[src/rtl/block_code_frame_sched.sv]
// Frame scheduler between the soft-symbol stream and the block-code decoder core.
// Collects symbols into codewords in a two-bank ping-pong store, launches one
// decode job per full bank, streams the codeword out and releases the bank on
// dec_done or on a watchdog timeout.
module block_code_frame_sched #(
   parameter int DATA_WIDTH = 4,
   parameter int MAX_LEN    = 15,
   parameter int TIMEOUT    = 1024
) (
   input  logic                  clk,
   input  logic                  rst,
   input  logic [DATA_WIDTH-1:0] rx_symbols,
   input  logic                  rx_symbols_valid,
   output logic                  rx_symbols_ready,
   input  logic [3:0]            code_length,
   output logic                  dec_start,
   output logic [3:0]            dec_length,
   output logic [DATA_WIDTH-1:0] dec_symbol,
   output logic [3:0]            dec_symbol_idx,
   output logic                  dec_symbol_valid,
   input  logic                  dec_done,
   output logic [15:0]           frame_cnt,
   output logic [15:0]           drop_cnt,
   output logic                  cfg_err,
   output logic                  timeout_err
);

   localparam int              TW        = $clog2(TIMEOUT + 1);
   localparam logic [3:0]      MAX_LEN_C = 4'(MAX_LEN);
   localparam logic [TW-1:0]   TO_LAST   = TW'(TIMEOUT - 1);

   typedef enum logic [1:0] {S_IDLE, S_START, S_STREAM, S_WAIT} state_t;

   // symbol store: contents are only meaningful while the bank's full flag is set
   logic [DATA_WIDTH-1:0] mem_q [0:1][0:MAX_LEN-1];

   state_t                state_q, state_d;
   logic [1:0][3:0]       len_q, len_d;
   logic [1:0]            full_q, full_d;
   logic                  wr_bank_q, wr_bank_d;
   logic [3:0]            wr_idx_q, wr_idx_d;
   logic                  rd_bank_q, rd_bank_d;
   logic [3:0]            rd_idx_q, rd_idx_d;
   logic [TW-1:0]         timer_q, timer_d;
   logic                  dec_start_q, dec_start_d;
   logic [3:0]            dec_len_q, dec_len_d;
   logic [DATA_WIDTH-1:0] dec_sym_q, dec_sym_d;
   logic [3:0]            dec_idx_q, dec_idx_d;
   logic                  dec_vld_q, dec_vld_d;
   logic [15:0]           frame_q, frame_d;
   logic [15:0]           drop_q, drop_d;
   logic                  cfg_q, cfg_d;
   logic                  to_q, to_d;

   logic                  acc, len_bad, we, set_full, clr_full;

   // The write bank is never the bank being read while it is full, so accept
   // and release cannot collide on one bank.
   assign rx_symbols_ready = !full_q[wr_bank_q];
   assign acc              = rx_symbols_valid && rx_symbols_ready;
   assign len_bad          = (code_length < 4'd2) || (code_length > MAX_LEN_C);

   // Write side: length latch on first symbol, bank fill, drop/config accounting
   always_comb begin
      wr_bank_d = wr_bank_q;
      wr_idx_d  = wr_idx_q;
      len_d     = len_q;
      cfg_d     = cfg_q;
      drop_d    = drop_q;
      we        = 1'b0;
      set_full  = 1'b0;
      if (rx_symbols_valid && !rx_symbols_ready && drop_q != 16'hFFFF)
         drop_d = drop_q + 16'd1;
      if (acc) begin
         if (wr_idx_q == 4'd0 && len_bad) begin
            cfg_d = 1'b1;  // symbol discarded, stay at the codeword start
         end else begin
            we = 1'b1;
            if (wr_idx_q == 4'd0)
               len_d[wr_bank_q] = code_length;
            // index 0 can never be the last symbol since lengths are >= 2
            if (wr_idx_q != 4'd0 && wr_idx_q == len_q[wr_bank_q] - 4'd1) begin
               set_full  = 1'b1;
               wr_bank_d = ~wr_bank_q;
               wr_idx_d  = 4'd0;
            end else begin
               wr_idx_d = wr_idx_q + 4'd1;
            end
         end
      end
   end

   // Store write for accepted, non-discarded symbols
   always_ff @(posedge clk) begin
      if (we)
         mem_q[wr_bank_q][wr_idx_q] <= rx_symbols;
   end

   // Read FSM: launch job, stream the codeword, wait for completion or watchdog
   always_comb begin
      state_d     = state_q;
      rd_bank_d   = rd_bank_q;
      rd_idx_d    = rd_idx_q;
      timer_d     = timer_q;
      dec_start_d = 1'b0;
      dec_len_d   = dec_len_q;
      dec_sym_d   = dec_sym_q;
      dec_idx_d   = dec_idx_q;
      dec_vld_d   = 1'b0;
      frame_d     = frame_q;
      to_d        = to_q;
      clr_full    = 1'b0;
      case (state_q)
         S_IDLE: begin
            if (full_q[rd_bank_q]) begin
               state_d     = S_START;
               dec_start_d = 1'b1;
               dec_len_d   = len_q[rd_bank_q];
            end
         end
         S_START: begin
            dec_sym_d = mem_q[rd_bank_q][0];
            dec_idx_d = 4'd0;
            dec_vld_d = 1'b1;
            rd_idx_d  = 4'd1;
            state_d   = S_STREAM;
         end
         S_STREAM: begin
            if (rd_idx_q == dec_len_q) begin
               state_d = S_WAIT;
               timer_d = '0;
            end else begin
               dec_sym_d = mem_q[rd_bank_q][rd_idx_q];
               dec_idx_d = rd_idx_q;
               dec_vld_d = 1'b1;
               rd_idx_d  = rd_idx_q + 4'd1;
            end
         end
         S_WAIT: begin
            if (dec_done || timer_q == TO_LAST) begin
               clr_full  = 1'b1;
               rd_bank_d = ~rd_bank_q;
               frame_d   = frame_q + 16'd1;
               state_d   = S_IDLE;
               if (!dec_done)
                  to_d = 1'b1;
            end else begin
               timer_d = timer_q + 1'b1;
            end
         end
         default: state_d = S_IDLE;
      endcase
   end

   // Bank occupancy: release and fill always target different banks
   always_comb begin
      full_d = full_q;
      if (clr_full)
         full_d[rd_bank_q] = 1'b0;
      if (set_full)
         full_d[wr_bank_q] = 1'b1;
   end

   // State and output registers with synchronous reset
   always_ff @(posedge clk) begin
      if (rst) begin
         state_q     <= S_IDLE;
         len_q       <= '0;
         full_q      <= '0;
         wr_bank_q   <= 1'b0;
         wr_idx_q    <= '0;
         rd_bank_q   <= 1'b0;
         rd_idx_q    <= '0;
         timer_q     <= '0;
         dec_start_q <= 1'b0;
         dec_len_q   <= '0;
         dec_sym_q   <= '0;
         dec_idx_q   <= '0;
         dec_vld_q   <= 1'b0;
         frame_q     <= '0;
         drop_q      <= '0;
         cfg_q       <= 1'b0;
         to_q        <= 1'b0;
      end else begin
         state_q     <= state_d;
         len_q       <= len_d;
         full_q      <= full_d;
         wr_bank_q   <= wr_bank_d;
         wr_idx_q    <= wr_idx_d;
         rd_bank_q   <= rd_bank_d;
         rd_idx_q    <= rd_idx_d;
         timer_q     <= timer_d;
         dec_start_q <= dec_start_d;
         dec_len_q   <= dec_len_d;
         dec_sym_q   <= dec_sym_d;
         dec_idx_q   <= dec_idx_d;
         dec_vld_q   <= dec_vld_d;
         frame_q     <= frame_d;
         drop_q      <= drop_d;
         cfg_q       <= cfg_d;
         to_q        <= to_d;
      end
   end

   assign dec_start        = dec_start_q;
   assign dec_length       = dec_len_q;
   assign dec_symbol       = dec_sym_q;
   assign dec_symbol_idx   = dec_idx_q;
   assign dec_symbol_valid = dec_vld_q;
   assign frame_cnt        = frame_q;
   assign drop_cnt         = drop_q;
   assign cfg_err          = cfg_q;
   assign timeout_err      = to_q;

endmodule
[config.mk]
export PLATFORM = ihp-sg13g2
export DESIGN_NAME = block_code_frame_sched
export DESIGN_NICKNAME = d
export VERILOG_FILES = /design/src/rtl/block_code_frame_sched.sv
export SDC_FILE = /design/constraint.sdc
export NUM_CORES = 1
export LEC_CHECK = 0
export BUFFER_PORTS_ARGS = -buffer_cell sg13g2_buf_2
export CORE_MARGIN = 24
export CORE_UTILIZATION = 40
export CTS_CLUSTER_SIZE = 7
export DETAILED_ROUTE_END_ITERATION = 8
export GPL_ROUTABILITY_DRIVEN = 1
export SETUP_SLACK_MARGIN = 0.02
export SLEW_MARGIN = 40
export SYNTH_ARGS = -nofsm -noshare
export SYNTH_HDL_FRONTEND = slang
export SYNTH_SLANG_ARGS = --single-unit
[constraint.sdc]
create_clock -name clk -period 1.9 [get_ports clk]
set_input_delay 0.095 -clock clk [delete_from_list [all_inputs] [get_ports clk]]
set_output_delay 0.095 -clock clk [all_outputs]
set_load 0.02 [all_outputs]
[ihp-sg13g2_excerpts/config.mk]
# From ihp-sg13g2/config.mk (excerpt)
# The design's config.mk overrides what is set with ?=.
export DONT_USE_CELLS += \
sg13g2_lgcp_1 \
sg13g2_sighold \
sg13g2_slgcp_1 \
sg13g2_dfrbp_2
export CORE_MARGIN ?= 17.5
export PLACE_DENSITY ?= 0.65
export MIN_ROUTING_LAYER    ?= Metal2
export MAX_ROUTING_LAYER    ?= Metal5
[ihp-sg13g2_excerpts/tech.lef]
# From ihp-sg13g2/lef/sg13g2_tech.lef (excerpt)
LAYER Metal1
  TYPE ROUTING ;
  DIRECTION HORIZONTAL ;
  PITCH 0.42 ;
  WIDTH 0.16 ;
END Metal1
LAYER Metal2
  TYPE ROUTING ;
  DIRECTION VERTICAL ;
  PITCH 0.48 ;
  WIDTH 0.20 ;
END Metal2
LAYER Metal3
  TYPE ROUTING ;
  DIRECTION HORIZONTAL ;
  PITCH 0.42 ;
  WIDTH 0.20 ;
END Metal3
LAYER Metal4
  TYPE ROUTING ;
  DIRECTION VERTICAL ;
  PITCH 0.48 ;
  WIDTH 0.20 ;
END Metal4
LAYER Metal5
  TYPE ROUTING ;
  DIRECTION HORIZONTAL ;
  PITCH 0.42 ;
  WIDTH 0.20 ;
END Metal5
# From ihp-sg13g2/lef/sg13g2_stdcell.lef (excerpt)
SITE CoreSite
  CLASS CORE ;
  SIZE 0.48 BY 3.78 ;
END CoreSite
[ihp-sg13g2_excerpts/setRC.tcl]
# From ihp-sg13g2/setRC.tcl (excerpt)
# Resistance in kohm and capacitance in pF, per um of wire. Final timing uses extracted values instead.
set_layer_rc -layer Metal2 -resistance 2.53519E-03 -capacitance 1.69121E-04
set_layer_rc -layer Metal3 -resistance 1.54329E-03 -capacitance 1.82832E-04
set_layer_rc -layer Metal4 -resistance 6.31424E-04 -capacitance 1.66454E-04
set_layer_rc -layer Metal5 -resistance 6.84051E-04 -capacitance 8.57431E-05
set_wire_rc -signal -resistance 2.07259E-03 -capacitance 1.73072E-04
set_wire_rc -clock -resistance 2.48603E-03 -capacitance 1.44812E-04
[ihp-sg13g2_excerpts/cells.lib]
/* An excerpt, not the whole library; the values are those that the flow read. It holds, for a
   selection of cell families, the type with the most instances after synthesis of the first run. It
   also covers part of the worst setup path after layout of the first run. Delay tables are given
   for some arcs of that path. Where several tables fit an arc's edges, the slowest sets its delay;
   tables that set no delay on this path are left out. Other cells, attributes and tables are
   omitted. */
/* ihp-sg13g2/lib/sg13g2_stdcell_typ_1p20V_25C.lib */
library (sg13g2_stdcell_typ_1p20V_25C) {
  delay_model : table_lookup;
  capacitive_load_unit (1,pf);
  leakage_power_unit : "1pW";
  time_unit : "1ns";
  voltage_unit : "1V";
  input_threshold_pct_fall : 50;
  input_threshold_pct_rise : 50;
  nom_temperature : 25;
  nom_voltage : 1.2;
  output_threshold_pct_fall : 50;
  output_threshold_pct_rise : 50;
  slew_lower_threshold_pct_fall : 20;
  slew_lower_threshold_pct_rise : 20;
  slew_upper_threshold_pct_fall : 80;
  slew_upper_threshold_pct_rise : 80;
  operating_conditions (sg13g2_stdcell_typ_1p20V_25C) {
    process : 1;
    temperature : 25;
    voltage : 1.2;
  }
  lu_table_template (TIMING_DELAY_7x7ds1) {
    variable_1 : input_net_transition;
    variable_2 : total_output_net_capacitance;
  }
  cell (sg13g2_a21oi_1) {
    area : 9.072;
    cell_leakage_power : 114.477;
    pin (Y) {
      direction : "output";
      function : "!((A1*A2)+B1)";
    }
    pin (A1) {
      direction : "input";
      capacitance : 0.00301392;
    }
    pin (A2) {
      direction : "input";
      capacitance : 0.00304949;
    }
    pin (B1) {
      direction : "input";
      capacitance : 0.00287829;
    }
  }
  cell (sg13g2_a221oi_1) {
    area : 14.5152;
    pin (Y) {
      direction : "output";
      function : "!((A1*A2)+(B1*B2)+C1)";
      timing () {
        related_pin : "C1";
        timing_sense : negative_unate;
        timing_type : combinational;
        when : "(!A1 * !A2 * B1 * !B2)";
        cell_fall (TIMING_DELAY_7x7ds1) {
          index_1 ("0.0186, 0.0966, 0.174, 0.3294, 0.6408, 1.263, 2.5074");
          index_2 ("0.001, 0.0234, 0.039, 0.0648, 0.108, 0.18, 0.3");
          values ( \
            "0.0251661, 0.0766591, 0.111326, 0.168722, 0.264718, 0.424709, 0.691215", \
            "0.0502462, 0.123242, 0.160686, 0.219104, 0.315089, 0.474931, 0.74202", \
            "0.0637931, 0.158347, 0.202122, 0.265656, 0.364101, 0.52419, 0.790467", \
            "0.0815354, 0.211204, 0.267073, 0.344023, 0.454387, 0.620766, 0.887927", \
            "0.104704, 0.288325, 0.364567, 0.465874, 0.603414, 0.796157, 1.0811", \
            "0.132301, 0.394867, 0.504128, 0.643297, 0.830224, 1.07615, 1.41609", \
            "0.161733, 0.529665, 0.689672, 0.893531, 1.15271, 1.49212, 1.93593" \
          );
        }
      }
    }
    pin (A1) {
      direction : "input";
      capacitance : 0.00296655;
    }
    pin (A2) {
      direction : "input";
      capacitance : 0.00300247;
    }
    pin (B1) {
      direction : "input";
      capacitance : 0.00292453;
    }
    pin (B2) {
      direction : "input";
      capacitance : 0.00302059;
    }
    pin (C1) {
      direction : "input";
      capacitance : 0.0028559;
    }
  }
  cell (sg13g2_dfrbpq_1) {
    area : 48.9888;
    cell_leakage_power : 510.516;
    pin (Q) {
      direction : "output";
      function : "IQ";
    }
    pin (CLK) {
      direction : "input";
      capacitance : 0.00276968;
    }
    pin (D) {
      direction : "input";
      capacitance : 0.00141962;
    }
    pin (RESET_B) {
      direction : "input";
      capacitance : 0.00508666;
    }
    ff (IQ,IQN) {
      clear : "RESET_B'";
      clocked_on : "CLK";
      next_state : "D";
    }
  }
  cell (sg13g2_mux2_1) {
    area : 18.144;
    cell_leakage_power : 246.339;
    pin (X) {
      direction : "output";
      function : "(!S*A0)+(S*A1)";
      timing () {
        related_pin : "S";
        timing_sense : negative_unate;
        timing_type : combinational;
        when : "(A0 * !A1)";
        cell_fall (TIMING_DELAY_7x7ds1) {
          index_1 ("0.0186, 0.0966, 0.174, 0.3294, 0.6408, 1.263, 2.5074");
          index_2 ("0.001, 0.0234, 0.039, 0.0648, 0.108, 0.18, 0.3");
          values ( \
            "0.138607, 0.204684, 0.240811, 0.299048, 0.395457, 0.555442, 0.821987", \
            "0.171992, 0.237997, 0.274246, 0.332492, 0.428918, 0.58914, 0.855724", \
            "0.193266, 0.259153, 0.295551, 0.353757, 0.450214, 0.610351, 0.876965", \
            "0.223782, 0.289763, 0.326061, 0.384371, 0.480781, 0.640974, 0.90745", \
            "0.268417, 0.334422, 0.370815, 0.429111, 0.525507, 0.685743, 0.952196", \
            "0.330238, 0.396961, 0.433315, 0.491585, 0.588106, 0.748273, 1.01484", \
            "0.412935, 0.481315, 0.517845, 0.576458, 0.672935, 0.833431, 1.0999" \
          );
        }
      }
    }
    pin (A0) {
      direction : "input";
      capacitance : 0.00278055;
    }
    pin (A1) {
      direction : "input";
      capacitance : 0.00288461;
    }
    pin (S) {
      direction : "input";
      capacitance : 0.00505031;
    }
  }
  cell (sg13g2_nand2_1) {
    area : 7.2576;
    cell_leakage_power : 81.2456;
    pin (Y) {
      direction : "output";
      function : "!(A*B)";
    }
    pin (A) {
      direction : "input";
      capacitance : 0.00288593;
    }
    pin (B) {
      direction : "input";
      capacitance : 0.00297812;
    }
  }
  cell (sg13g2_nor2_1) {
    area : 7.2576;
    cell_leakage_power : 82.9235;
    pin (Y) {
      direction : "output";
      function : "!(A+B)";
    }
    pin (A) {
      direction : "input";
      capacitance : 0.00304068;
    }
    pin (B) {
      direction : "input";
      capacitance : 0.00291906;
    }
  }
  cell (sg13g2_nor3_2) {
    area : 16.3296;
    pin (Y) {
      direction : "output";
      function : "!(A+B+C)";
      timing () {
        related_pin : "B";
        timing_sense : negative_unate;
        timing_type : combinational;
        cell_rise (TIMING_DELAY_7x7ds1) {
          index_1 ("0.0186, 0.0966, 0.174, 0.3294, 0.6408, 1.263, 2.5074");
          index_2 ("0.001, 0.0468, 0.078, 0.1296, 0.216, 0.36, 0.6");
          values ( \
            "0.0646975, 0.269395, 0.406645, 0.633352, 1.01275, 1.64505, 2.69874", \
            "0.0892436, 0.298488, 0.43628, 0.663492, 1.04352, 1.67575, 2.72967", \
            "0.103805, 0.324675, 0.46273, 0.689967, 1.07028, 1.70316, 2.75697", \
            "0.121817, 0.374676, 0.516109, 0.744561, 1.12484, 1.75806, 2.81241", \
            "0.144463, 0.459076, 0.61494, 0.853322, 1.23753, 1.87139, 2.92623", \
            "0.178861, 0.584793, 0.771326, 1.04058, 1.44919, 2.09473, 3.1501", \
            "0.233236, 0.762208, 1.00207, 1.33103, 1.8054, 2.50736, 3.5984" \
          );
        }
      }
    }
    pin (A) {
      direction : "input";
      capacitance : 0.00575969;
    }
    pin (B) {
      direction : "input";
      capacitance : 0.0057518;
    }
    pin (C) {
      direction : "input";
      capacitance : 0.00557185;
    }
  }
}
### Word-level counts from Yosys, hierarchy flattened

Memory sizes are Yosys's and may differ from the RTL's. A register that Yosys moved wholly into a read port is not among the register bits.
Cells that the tools add are included.

| word-level totals | value |
|---|---|
| register bits | 81 |
| bits in writable memories | 120 |
| input bits | 12 |
| output and inout port bits | 49 |
| word-level logic and storage cells | 131 |
| memories | 1 |

Memories:

| name | depth | bits a word | read ports | clocked after Yosys merged registers in | write ports | line | text |
|---|---|---|---|---|---|---|---|
| mem_q | 2 | 60 | 1 | 1 | 1 | 35 | `logic [DATA_WIDTH-1:0] mem_q [0:1][0:MAX_LEN-1];` |

| cells by class | value |
|---|---|
| $add $sub $neg | 6 |
| magnitude comparators | 8 |
| eq/ne operators | 12 |
| mux-type cells | 50 |
| bitwise operators | 10 |
| reductions and logical operators | 26 |

Operators with widths:

| kind | number |
|---|---|
| 2-to-1 mux 60 bit | 1 |
| 2-to-1 mux 4 bit | 12 |
| adder 16 x 1 -> 16 bit, second input constant | 2 |
| case mux 4 bit (2 select lines) | 3 |
| 2-to-1 mux 11 bit | 2 |
| case mux 11 bit (2 select lines) | 1 |
| 2-to-1 mux 1 bit | 18 |
| binary-select mux 4 bit (select 4 bit) | 1 |
| demux 4 bit (select 4 bit) | 1 |
| != test 16 bit, second input constant | 1 |
| AND reduction 3 bit | 5 |
| adder 11 x 1 -> 11 bit, second input constant | 1 |
| equality test 11 x 10 -> 1 bit, second input constant | 1 |
| >= comparator 5 bit, second input constant | 2 |
| 2-to-1 mux 2 bit | 5 |
| != test 2 bit, second input constant | 5 |
| inverter 4 -> 5 bit | 2 |
| AND reduction 2 bit | 5 |
| adder 4 x 1 -> 4 bit, second input constant | 2 |
| bitwise mux 8 bit | 1 |
| equality test 4 bit | 2 |
| logical AND 1 bit | 8 |
| case mux 2 bit (4 select lines) | 1 |
| less-than comparator 5 x 1 -> 1 bit, second input constant | 1 |
| 20 further kinds | 29 |

### Logic depth before layout (Yosys ltp)

Gate-level depths: netlist of the first run.

| depth | value |
|---|---|
| depth in word-level cells | 9 |
| depth in mapped cells | 10 |
| depth with buffers taken out | 6 |

### Worst setup path before layout of the first run

Ideal clock, no wire load.

| path | value |
|---|---|
| kind | reg2reg |
| start point | register wr_bank_q |
| end point | memory mem_q[1][56] in the netlist's numbering |
| library setup time | 0.122 ns |
| arrival time | 1.312 ns |
| required time | 1.778 ns |
| path slack | 0.466 ns |
| cell stages (with the launch flop) | 10 |
| buffers on the path | 4 |
| clock period less this slack | 1.434 ns |
| cells stage by stage | dfrbpq_1 buf_16 mux2_2 or2_1 buf_4 nor4_2 buf_8 and3_2 buf_8 mux2_1 |

| between the ends | value |
|---|---|
| cells in the longest elaborated chain, start to end | 7 |

Ends and longest elaborated chain:

| element | line | text |
|---|---|---|
| start, declared | 40 | `logic wr_bank_q, wr_bank_d;` |
| start signal, assigned | 188 | `wr_bank_q <= wr_bank_d;` |
| 2-to-1 mux 1 bit (not written as such) (2 in a row) | 59 | `assign rx_symbols_ready = !full_q[wr_bank_q];` |
| logical NOT 1 bit | 59 |  |
| logical AND 1 bit | 60 | `assign acc = rx_symbols_valid && rx_symbols_ready;` |
| 2-to-1 mux 1 bit | 74 | `if (acc) begin` |
| 2-to-1 mux 1 bit | 95 | `if (we)` |
| 2-to-1 mux 60 bit (not written as such) | 96 | `mem_q[wr_bank_q][wr_idx_q] <= rx_symbols;` |
| end, declared | 35 |  |

Several ways; a longest one is shown, not always the timed one. The select of a mux whose other input is x is not followed.

### Final worst setup path of the first run

| path | value |
|---|---|
| start point | register wr_bank_q |
| end point | register wr_bank_q |

| between the ends | value |
|---|---|
| cells in the longest elaborated chain, start to end | 6 |
| elaborated cells between the ends (all ways) | 11 |
| those cells by class | add/sub: 1; eq/ne: 1; mux: 4; bitwise: 1; reduce/logical: 4 |

Ends and longest elaborated chain:

| element | line | text |
|---|---|---|
| 2-to-1 mux 4 bit (not written as such) (2 in a row) | 82 | `if (wr_idx_q != 4'd0 && wr_idx_q == len_q[wr_bank_q] - 4'd1) begin` |
| subtractor 4 x 1 -> 4 bit | 82 |  |
| equality test 4 bit | 82 |  |
| logical AND 1 bit | 82 |  |
| AND reduction 3 bit (no line) | - |  |

Several ways; a longest one is shown, not always the timed one. The select of a mux whose other input is x is not followed.
A chain may end at the register's enable or synchronous reset.

### The excerpt's cells in the synthesized netlist of the first run

Cells by type:

| library cell | number | area (µm²) |
|---|---|---|
| dfrbpq_1 | 202 | 9895.7 |
| mux2_1 | 136 | 2467.6 |
| nor2_1 | 74 | 537.1 |
| nand2_1 | 53 | 384.7 |
| a21oi_1 | 51 | 462.7 |
| a221oi_1 | 5 | 72.6 |
| nor3_2 | 3 | 49.0 |
| other types (34) | 375 | 4648.4 |
| total | 899 | 18517.7 |

### Cell delays on the worst setup path of the routed design of the first run

With extracted wires. A load is pins plus wire; the timer also models wire resistance, so a delay can differ from the table's value at that load.

| launch | value |
|---|---|
| kind | reg2reg |
| launch clock arrival | 0.2890 ns |

Arc by arc:

| library cell | timing arc | edge in and out | input wire delay (ns) | input transition (ns) | fanout | load capacitance (pF) | cell delay (ns) | arrival at the output (ns) |
|---|---|---|---|---|---|---|---|---|
| dfrbpq_1 | CLK->Q | rise->rise | 0.0000 | 0.0234 | 2 | 0.0087 | 0.1811 | 0.4701 |
| buf_1 | A->X | rise->rise | 0.0000 | 0.0452 | 7 | 0.0350 | 0.1588 | 0.6290 |
| buf_1 | A->X | rise->rise | 0.0006 | 0.1480 | 7 | 0.0334 | 0.1912 | 0.8207 |
| mux2_1 | S->X | rise->fall | 0.0003 | 0.1420 | 1 | 0.0055 | 0.1978 | 1.0188 |
| xnor2_1 | B->Y | fall->fall | 0.0000 | 0.0417 | 3 | 0.0121 | 0.1270 | 1.1458 |
| nor4_1 | C->Y | fall->rise | 0.0001 | 0.1019 | 1 | 0.0037 | 0.1551 | 1.3009 |
| a221oi_1 | C1->Y | rise->fall | 0.0000 | 0.1303 | 2 | 0.0111 | 0.0933 | 1.3942 |
| nor3_2 | B->Y | fall->rise | 0.0001 | 0.1223 | 6 | 0.0292 | 0.2252 | 1.6195 |
| mux2_1 | S->X | rise->fall | 0.0002 | 0.2182 | 1 | 0.0027 | 0.2069 | 1.8265 |

| at the end point | value |
|---|---|
| arrival time | 1.8266 ns |
| required time | 2.0720 ns |
| path slack | 0.2454 ns |

==> run_results.csv, run 1 <==
group,metric,value,unit
run_status,outcome,"completed",
sta,relSlewSlack,84.0,%
layout,drive_gt1_share,12.4,%
layout,area_growth,18.9,%
layout,antennaDiodeCount,0,
placement,port_buffers,60,
synthesis,ys_seq_area_share,53.4,%
cts,cts.sinks,202,
route,post_drt_wl_per_cell,26.8,µm
floorplanning,taps,0,
route,first_iter_violations,284,
grt,grt_pass1_vias,7156,
placement,dpl_worst_slack,0.274,ns
job,maxCapViolCount,0,
route,drc_errors,0,
cts,htree_levels,3,
setup_path,reg2reg_depth,8,
route,num_vias,6837,
setup_path,max_stage_delay,0.23,ns
setup_path,crit_chain,"buf_1 -> buf_1 -> mux2_1 -> xnor2_1 -> nor4_1 -> a221oi_1 -> nor3_2 -> mux2_1",
grt,antenna_found_initial,0,
sta,rsz0062_at_grt,"no",
layout,final_cells,1193,
floorplanning,rows,56,
floorplanning,die_w,263,µm
setup_path,cp-end-kind,"flip-flop",
sta,setup_ws,0.245,ns
power,p_leak,1590,nW
synthesis,synthFlopType,"dfrbpq_1",
route,drtAntennaViolNets,0,
sta,drv_slew,0,
floorplanning,die_area,69300,µm²
floorplanning,ios,61,
floorplanning,core_area,45500,µm²
setup_path,cp_max_fo,7,
power,power.density,479,nW/µm²
cts,cts_buffers,38,
setup_path,cp_slowest_cell,"nor3_2",
setup_path,worstPathArrival,1.83,ns
setup_path,crit_type,"flip-flop to flip-flop",
sta,drv_fanout,0,
sta,max_freq,604,MHz
sta,fin_skew,0.00989,ns
synthesis,ys_warn_count,1,
synthesis,synth_area_per_cell,20.6,µm²
setup_path,reg2reg_setup_slack,0.25,ns
layout,num-nets-final,1203,
sta,finalCritPeriodShare,87.1,%
sta,tns,0,ns
floorplanning,initial_core_util,40.7,%
placement,place_congestion,0.486,
cts,worstSkewPairLatency,0.30,ns
min_path,hold_path.class,"input port to flip-flop",
grt,track_usage,6.14,%
sta,final-hold-violation-count,0,
setup_path,required,2.07,ns
cts,clk_pin_slew,0.02,ns
cts,postCtsSetupBuffers,0,
synthesis,yosysUniqueCellTypes,41,
synthesis,syn_area,18500,µm²
placement,dp_hpwl,24.8,mm
cts,cts_buffer_depth,3,
layout,nFillCells,2587,
sta,setup_viol,0,
power,worst_ir_drop_vdd,16.8,mV
setup_path,start_kind,"flip-flop",
sta,finalCriticalPeriod,1.65,ns
floorplanning,fp.dieH,263,µm
cts,cts_tree,"built",
route,routed_wl,32.0,mm
grt,grt_max_degree,9,
synthesis,ys_ff_latch,202,
placement,dp_cells,1145,
grt,grt_pass1_wl,49.5,mm
route,first_pass_iters,4,
synthesis,synthCells,899,
grt,grt.overflow.total,0,
sta,worst_pin_slew,0.402,ns
min_path,hold_depth,2,
route,via_per_inst,5.73,
cts,clock_tree.root_cell,"buf_8",
stage by stage:
step	instance area, µm²	power, W	hold WS [ns]	utilization [%]
floorplan	20000	0.00638	0.201	-
global placement	20200	0.00648	0.266	44.5
detailed placement	20200	0.00648	0.281	44.5
CTS	22000	0.0106	0.00454	48.3
global route	22000	0.0108	0.00522	48.4
finish	22000	0.0106	0.0429	48.4
synth_stat cells, drive strengths merged, types with 5 or more instances:
master / n / share of area (%)
a21oi: 53 / 2.7
a221oi: 5 / 0.39
and2: 11 / 0.54
and3: 7 / 0.48
buf: 79 / 4.1
dfrbpq: 202 / 53
inv: 18 / 0.56
mux2: 137 / 13
mux4: 27 / 5.6
nand2: 65 / 2.8
nand2b: 16 / 0.78
nand3: 26 / 1.3
nand3b: 6 / 0.41
nand4: 13 / 0.76
nor2: 86 / 3.6
nor2b: 20 / 1.0
nor3: 32 / 1.7
nor4: 12 / 1.0
o21ai: 25 / 1.2
or2: 6 / 0.29
xnor2: 29 / 2.3
xor2: 11 / 0.86
final cells by class:
| cell class | count | area (µm²) | area share (%) |
|---|---|---|---|
| inverters | 18 | 103 | 0.470 |
| tie cells | 202 | 1470 | 6.66 |
| clock buffers | 41 | 1660 | 7.56 |
| repair buffers | 130 | 1130 | 5.12 |
| multi-input cells | 599 | 7750 | 35.2 |
| clock inverters | 1 | 5.44 | 0.0247 |
| flip-flops and latches | 202 | 9900 | 45.0 |
critical path, delay by kind of cell (launching register included):
kind	cells	cell delay [ns]
DFF	1	0.18
muxes	2	0.41
AOI/OAI and AO/OA	1	0.09
xor gates and xnor gates	1	0.13
buffers and inverters	2	0.35
and+or+nand+nor	2	0.39
path summary, 6_finish.rpt:
check                     start           end
setup / recovery      wr_bank_q     wr_bank_q
hold / removal    rx_symbols[0]  mem_q[1][16]
setup reg to reg      wr_bank_q     wr_bank_q
hold reg to reg     timeout_err   timeout_err
registers in the layout, summed over array words and instances (netlist names), 2 cells and up, named ones only:
name	cells
wr_idx_q	4
dec_length	4
len_q	8
rd_idx_q	4
timer_q	11
dec_symbol_idx	4
frame_cnt	16
state_q	2
drop_cnt	16
full_q	2
dec_symbol	4
mem_q	120
metal layers:
layer | vias up | global-route usage [%] | routed length [µm] | part of all wire, %
Metal1 | 3710 | - | - | -
Metal2 | 3031 | 15.0 | 17000 | 53
Metal3 | 96 | 10.0 | 14400 | 45
Metal4 | 0 | 0.0437 | 579 | 1.8
Metal5 | - | 0 | 0 | 0
where the power goes:
part	switching [W]	internal (W)
logic	0.000206	0.000199
registers	0.0000659	0.00597
clock network	0.00132	0.00279
cells by family (layout without fill, tap and decap cells):
group,after synthesis,after routing,synth area share [%]
mux,164,164,19.0
xor+xnor,40,40,3.14
simple gates,305,305,15.0
buf+inv,97,190,4.65
compound gates,90,90,4.72
flops,202,202,53.4
other cells,1,202,0.0392
cells in the final DEF (no fill, tap or decap), drive strengths merged, types with 11 or more instances in the layout:
master  count
nand2b     16
nand2      65
nor2       86
nand4      13
a21oi      53
dfrbpq    202
mux4       27
nor3       32
mux2      137
tiehi     202
nor2b      20
buf       165
nand3      26
xnor2      29
inv        19
xor2       11
nor4       12
and2       11
o21ai      25
repair_timing:
item                      CTS  global route
hold endpoints to repair    8             1
hold buffers                5             1
gates resized for setup     0             0
Power figures use the tool's default switching activity.
==> inputs of run 2 (changes only) <==
Settings changed: BUFFER_PORTS_ARGS -buffer_cell sg13g2_buf_2 to not set, CAP_MARGIN set to 20, DONT_BUFFER_PORTS set to 1.
==> run_results.csv, run 2 (same netlist as run 1, synthesis figures left out) <==
group,metric,value,unit
route,num_vias,6782,
floorplanning,fp.dieH,263,µm
floorplanning,initial_core_util,40.7,%
route,first_pass_iters,4,
grt,grt_max_degree,67,
floorplanning,rows,56,
setup_path,crit_family,"simple AND/OR/NAND/NOR gates",
route,post_drt_wl_per_cell,29.8,µm
floorplanning,taps,0,
layout,final_cells,1145,
sta,rsz0062_at_grt,"no",
grt,grt_pass1_wl,49.9,mm
setup_path,crit_type,"flip-flop to flip-flop",
setup_path,required,2.07,ns
cts,clk_pin_slew,0.02,ns
setup_path,crit_start,"wr_bank_q",
run_status,outcome,"completed",
sta,tns,0,ns
route,first_iter_violations,317,
cts,ctsHoldBuffers,12,
placement,dp_hpwl,23.5,mm
setup_path,worstReg2RegStart,"wr_bank_q",
setup_path,max_stage_delay,0.33,ns
floorplanning,ios,61,
placement,port_buffers,0,
cts,worstSkewPairLatency,0.29,ns
grt,antenna_found_initial,0,
placement,dpl_worst_slack,0.261,ns
cts,postCtsSetupBuffers,0,
floorplanning,die_area,69300,µm²
route,routed_wl,34.1,mm
setup_path,crit_buf_inv,1,
layout,regMostFlops,"mem_q",
floorplanning,die_w,263,µm
layout,drive_gt1_share,7.60,%
sta,drv_slew,0,
grt,track_usage,6.20,%
sta,setup_ws,0.217,ns
setup_path,cp-end-kind,"flip-flop",
sta,finalCriticalPeriod,1.68,ns
sta,drv_fanout,0,
placement,dp_cells,1061,
cts,clock_tree.root_cell,"buf_8",
setup_path,cp_max_fo,8,
cts,postCtsResizedCells,0,
cts,cts.sinks,202,
power,p_leak,1610,nW
setup_path,start_kind,"flip-flop",
cts,htree_levels,3,
layout,antennaDiodeCount,0,
job,maxCapViolCount,0,
route,via_per_inst,5.92,
layout,seqCellArea,9900,µm²
sta,setup_viol,0,
cts,cts_buffer_depth,3,
layout,nFillCells,2567,
setup_path,cp_slowest_cell,"nand2_1",
sta,final-hold-violation-count,0,
min_path,hold_path.class,"input port to flip-flop",
placement,place_congestion,0.485,
sta,holdWs,0.0362,ns
sta,fin_skew,0.0103,ns
setup_path,crit_chain,"mux2_2 -> or2_1 -> nor4_2 -> buf_1 -> nand2_1 -> mux2_1",
min_path,hold_start,"rst",
layout,num-nets-final,1155,
layout,largest_reg_flops,120,
route,drtAntennaViolNets,0,
sta,finalCritPeriodShare,88.6,%
power,worst_ir_drop_vdd,4.22,mV
layout,final_cell_mix,"202 x dfrbpq_1, 202 x tiehi, 136 x mux2_1",
grt,grt.overflow.total,0,
sta,worst_pin_slew,0.404,ns
cts,cts_buffers,38,
sta,max_freq,594,MHz
cts,cts_tree,"built",
route,drc_errors,0,
setup_path,worstPathArrival,1.85,ns
grt,grt_pass1_vias,7114,
floorplanning,core_area,45500,µm²
layout,multiInputGateArea,7750,µm²
setup_path,reg2reg_setup_slack,0.22,ns
sta,relSlewSlack,83.9,%
layout,area_growth,16.9,%
power,power.density,489,nW/µm²
[run 2: final cells by class]
cell class | instances | share of cell area, %
multi-input cells | 599 | 35.8
tie cells | 202 | 6.77
clock inverters | 1 | 0.0251
repair buffers | 82 | 3.51
flip-flops and latches | 202 | 45.7
clock buffers | 41 | 7.69
inverters | 18 | 0.478
[run 2: worst min-delay path, cell delays in order]
cell	delay (ns)
nor3_1	0.05
o21ai_1	0.10
o21ai_1	0.04
[run 2: report_power, final]
| group | internal (W) | total [W] | switching (W) |
|---|---|---|---|
| combinational | 0.000200 | 0.000420 | 0.000221 |
| clock | 0.00279 | 0.00412 | 0.00133 |
| sequential | 0.00597 | 0.00604 | 0.0000683 |
| total | 0.00896 | 0.0106 | 0.00162 |
[run 2: stage by stage]
step,utilization [%],power [W],instance area [µm²]
after global routing,47.6,0.0109,21600
final,47.6,0.0106,21600
after detailed placement,43.0,0.00642,19600
after global placement,43.0,0.00641,19600
after floorplan,-,0.00638,20000
after CTS,47.1,0.0106,21400
[run 2: path summary, 6_finish.rpt]
check                               endpoint  cells past startpoint
worst max-delay path            mem_q[0][56]                      6
worst min register to register   timer_q[10]                      2
worst min-delay path              timer_q[8]                      3
worst max register to register  mem_q[0][56]                      6
[run 2: metal layers]
| metal | wire [µm] | GRT usage, % | vias up |
|---|---|---|---|
| Metal4 | 527 | 0.0312 | 0 |
| Metal3 | 15300 | 10.2 | 88 |
| Metal1 | - | - | 3615 |
| Metal2 | 18300 | 15.1 | 3079 |
| Metal5 | 0 | 0 | - |
==> inputs of run 3 (changes only) <==
Clock period 1.9 ns to 1.5 ns, I/O delays scaled along.
==> run_results.csv, run 3 (same netlist as run 1, synthesis figures left out) <==
group,metric,value,unit
run_status,outcome,"finished with violations",
run_status,violations,"hold timing, fanout limit",
floorplanning,rows,56,
floorplanning,die_area,69300,µm²
layout,regMostFlops,"mem_q",
power,worst_ir_drop_vdd,5.98,mV
cts,clk_pin_slew,0.02,ns
setup_path,reg2reg_depth,8,
grt,grt_util_metal4,0.0500,%
floorplanning,ios,61,
cts,htree_levels,3,
placement,dp_hpwl,23.9,mm
setup_path,max_stage_delay,0.21,ns
grt,grt_pass1_vias,7171,
floorplanning,core_area,45500,µm²
grt,gr-usage-metal3,10.3,%
sta,holdWs,-0.0466,ns
setup_path,cp-end-kind,"flip-flop",
cts,clock_tree.root_cell,"buf_8",
floorplanning,taps,0,
layout,drive_gt1_share,9.02,%
layout,num-nets-final,1207,
setup_path,start_kind,"flip-flop",
sta,worst_pin_slew,0.318,ns
job,maxCapViolCount,0,
cts,cts_buffer_depth,3,
route,first_pass_iters,4,
sta,final-hold-violation-count,4,
cts,worstSkewPairLatency,0.29,ns
grt,grt_pass1_wl,50.4,mm
sta,relSlewSlack,87.3,%
sta,finalCriticalPeriod,1.42,ns
cts,cts.sinks,202,
sta,drv_fanout,2,
min_path,hold_depth,2,
layout,largest_reg_flops,120,
route,drtAntennaViolNets,0,
cts,cts_tree,"built",
cts,cts_buffers,38,
setup_path,cp_slowest_cell,"mux2_2",
setup_path,crit_type,"flip-flop to flip-flop",
sta,tns,0,ns
setup_path,required,1.67,ns
setup_path,worstPathArrival,1.59,ns
route,drc_errors,0,
grt,antenna_found_initial,0,
route,num_vias,7015,
setup_path,crit_buf_inv,2,
floorplanning,die_w,263,µm
floorplanning,fp.dieH,263,µm
sta,drv_slew,0,
layout,final_cell_mix,"202 x tiehi, 201 x dfrbpq_1, 135 x mux2_1",
sta,max_freq,704,MHz
placement,place_congestion,0.484,
route,first_iter_violations,334,
sta,setup_viol,0,
route,via_per_inst,5.86,
route,post_drt_wl_per_cell,28.5,µm
setup_path,crit_chain,"buf_2 -> buf_2 -> mux2_2 -> xnor2_1 -> nor2_1 -> a22oi_1 -> nor3_2 -> mux2_1",
route,routed_wl,34.1,mm
setup_path,crit_family,"multiplexers",
setup_path,cp_max_fo,6,
sta,fin_skew,0.00693,ns
layout,area_growth,20.2,%
grt,grt_max_degree,74,
min_path,hold_path.class,"input port to flip-flop",
setup_path,worst-path-stages,8,
layout,nFillCells,2510,
grt,grtUsagemetal2,15.0,%
sta,finalCritPeriodShare,94.7,%
layout,layout_commonest_cell,"tiehi",
setup_path,critPathMostFrequentCell,"buf_2",
placement,port_buffers,0,
grt,grt.busiest_layer,"Metal2",
grt,grt.overflow.total,0,
layout,antennaDiodeCount,0,
sta,rsz0062_at_grt,"yes",
power,power.density,603,nW/µm²
floorplanning,initial_core_util,40.7,%
power,p_leak,1590,nW
grt,track_usage,6.23,%
-- run 3: cell count changes in the layout (fill, tap and decap cells not counted), moves of 2 or more --
cell	delta
dlygate4sd3_1	+8
buf_2	+9
buf_16	+2
buf_4	+3
buf_8	+2
buf_1	+28
-- run 3: path summary, 6_finish.rpt --
check	to	startpoint	slack [ns]
worst min-delay path	dec_symbol[0]	rst	-0.05
worst min register to register	timer_q[10]	timer_q[10]	0.28
worst max-delay path	wr_bank_q	wr_bank_q	0.08
worst max register to register	wr_bank_q	wr_bank_q	0.08
-- run 3: area by class of cell --
cell class | count | area (µm²) | area share [%]
flip-flops and latches | 202 | 9900 | 44.5
multi-input cells | 599 | 7770 | 34.9
clock buffers | 41 | 1660 | 7.47
tie cells | 202 | 1470 | 6.59
repair buffers | 134 | 1360 | 6.10
inverters | 18 | 103 | 0.465
clock inverters | 1 | 5.44 | 0.0244
-- run 3: power breakdown --
group	switching [W]	internal, W
Combinational	0.000277	0.000276
Sequential	0.0000813	0.00757
Clock	0.00169	0.00353
Total	0.00205	0.0114
-- run 3: per-stage QoR --
step | std cells | setup slack, ns | total power (W) | util (%) | instance area [µm²]
global placement | 1105 | 0.0934 | 0.00813 | 43.7 | 19900
global route | 1197 | 0.0107 | 0.0138 | 48.9 | 22300
detailed placement | 1105 | 0.0122 | 0.00814 | 43.7 | 19900
CTS | 1163 | 0.0272 | 0.0134 | 48.0 | 21800
floorplan | 1100 | 0.0656 | 0.00808 | - | 20000
finish | 1197 | 0.0789 | 0.0134 | 48.9 | 22300
-- run 3: timing repair --
item	in CTS	in global routing
hold buffers	16	6
setup buffers	0	8
setup endpoints to repair	4	32
endpoints found under the hold margin	189	58
gates cloned	0	0
pin swaps	0	5
resized for setup	1	11
-- run 3: layer usage --
metal	vias up	wire, µm
Metal5	-	0
Metal4	0	661
Metal3	98	15700
Metal2	3202	17700
Metal1	3715	-
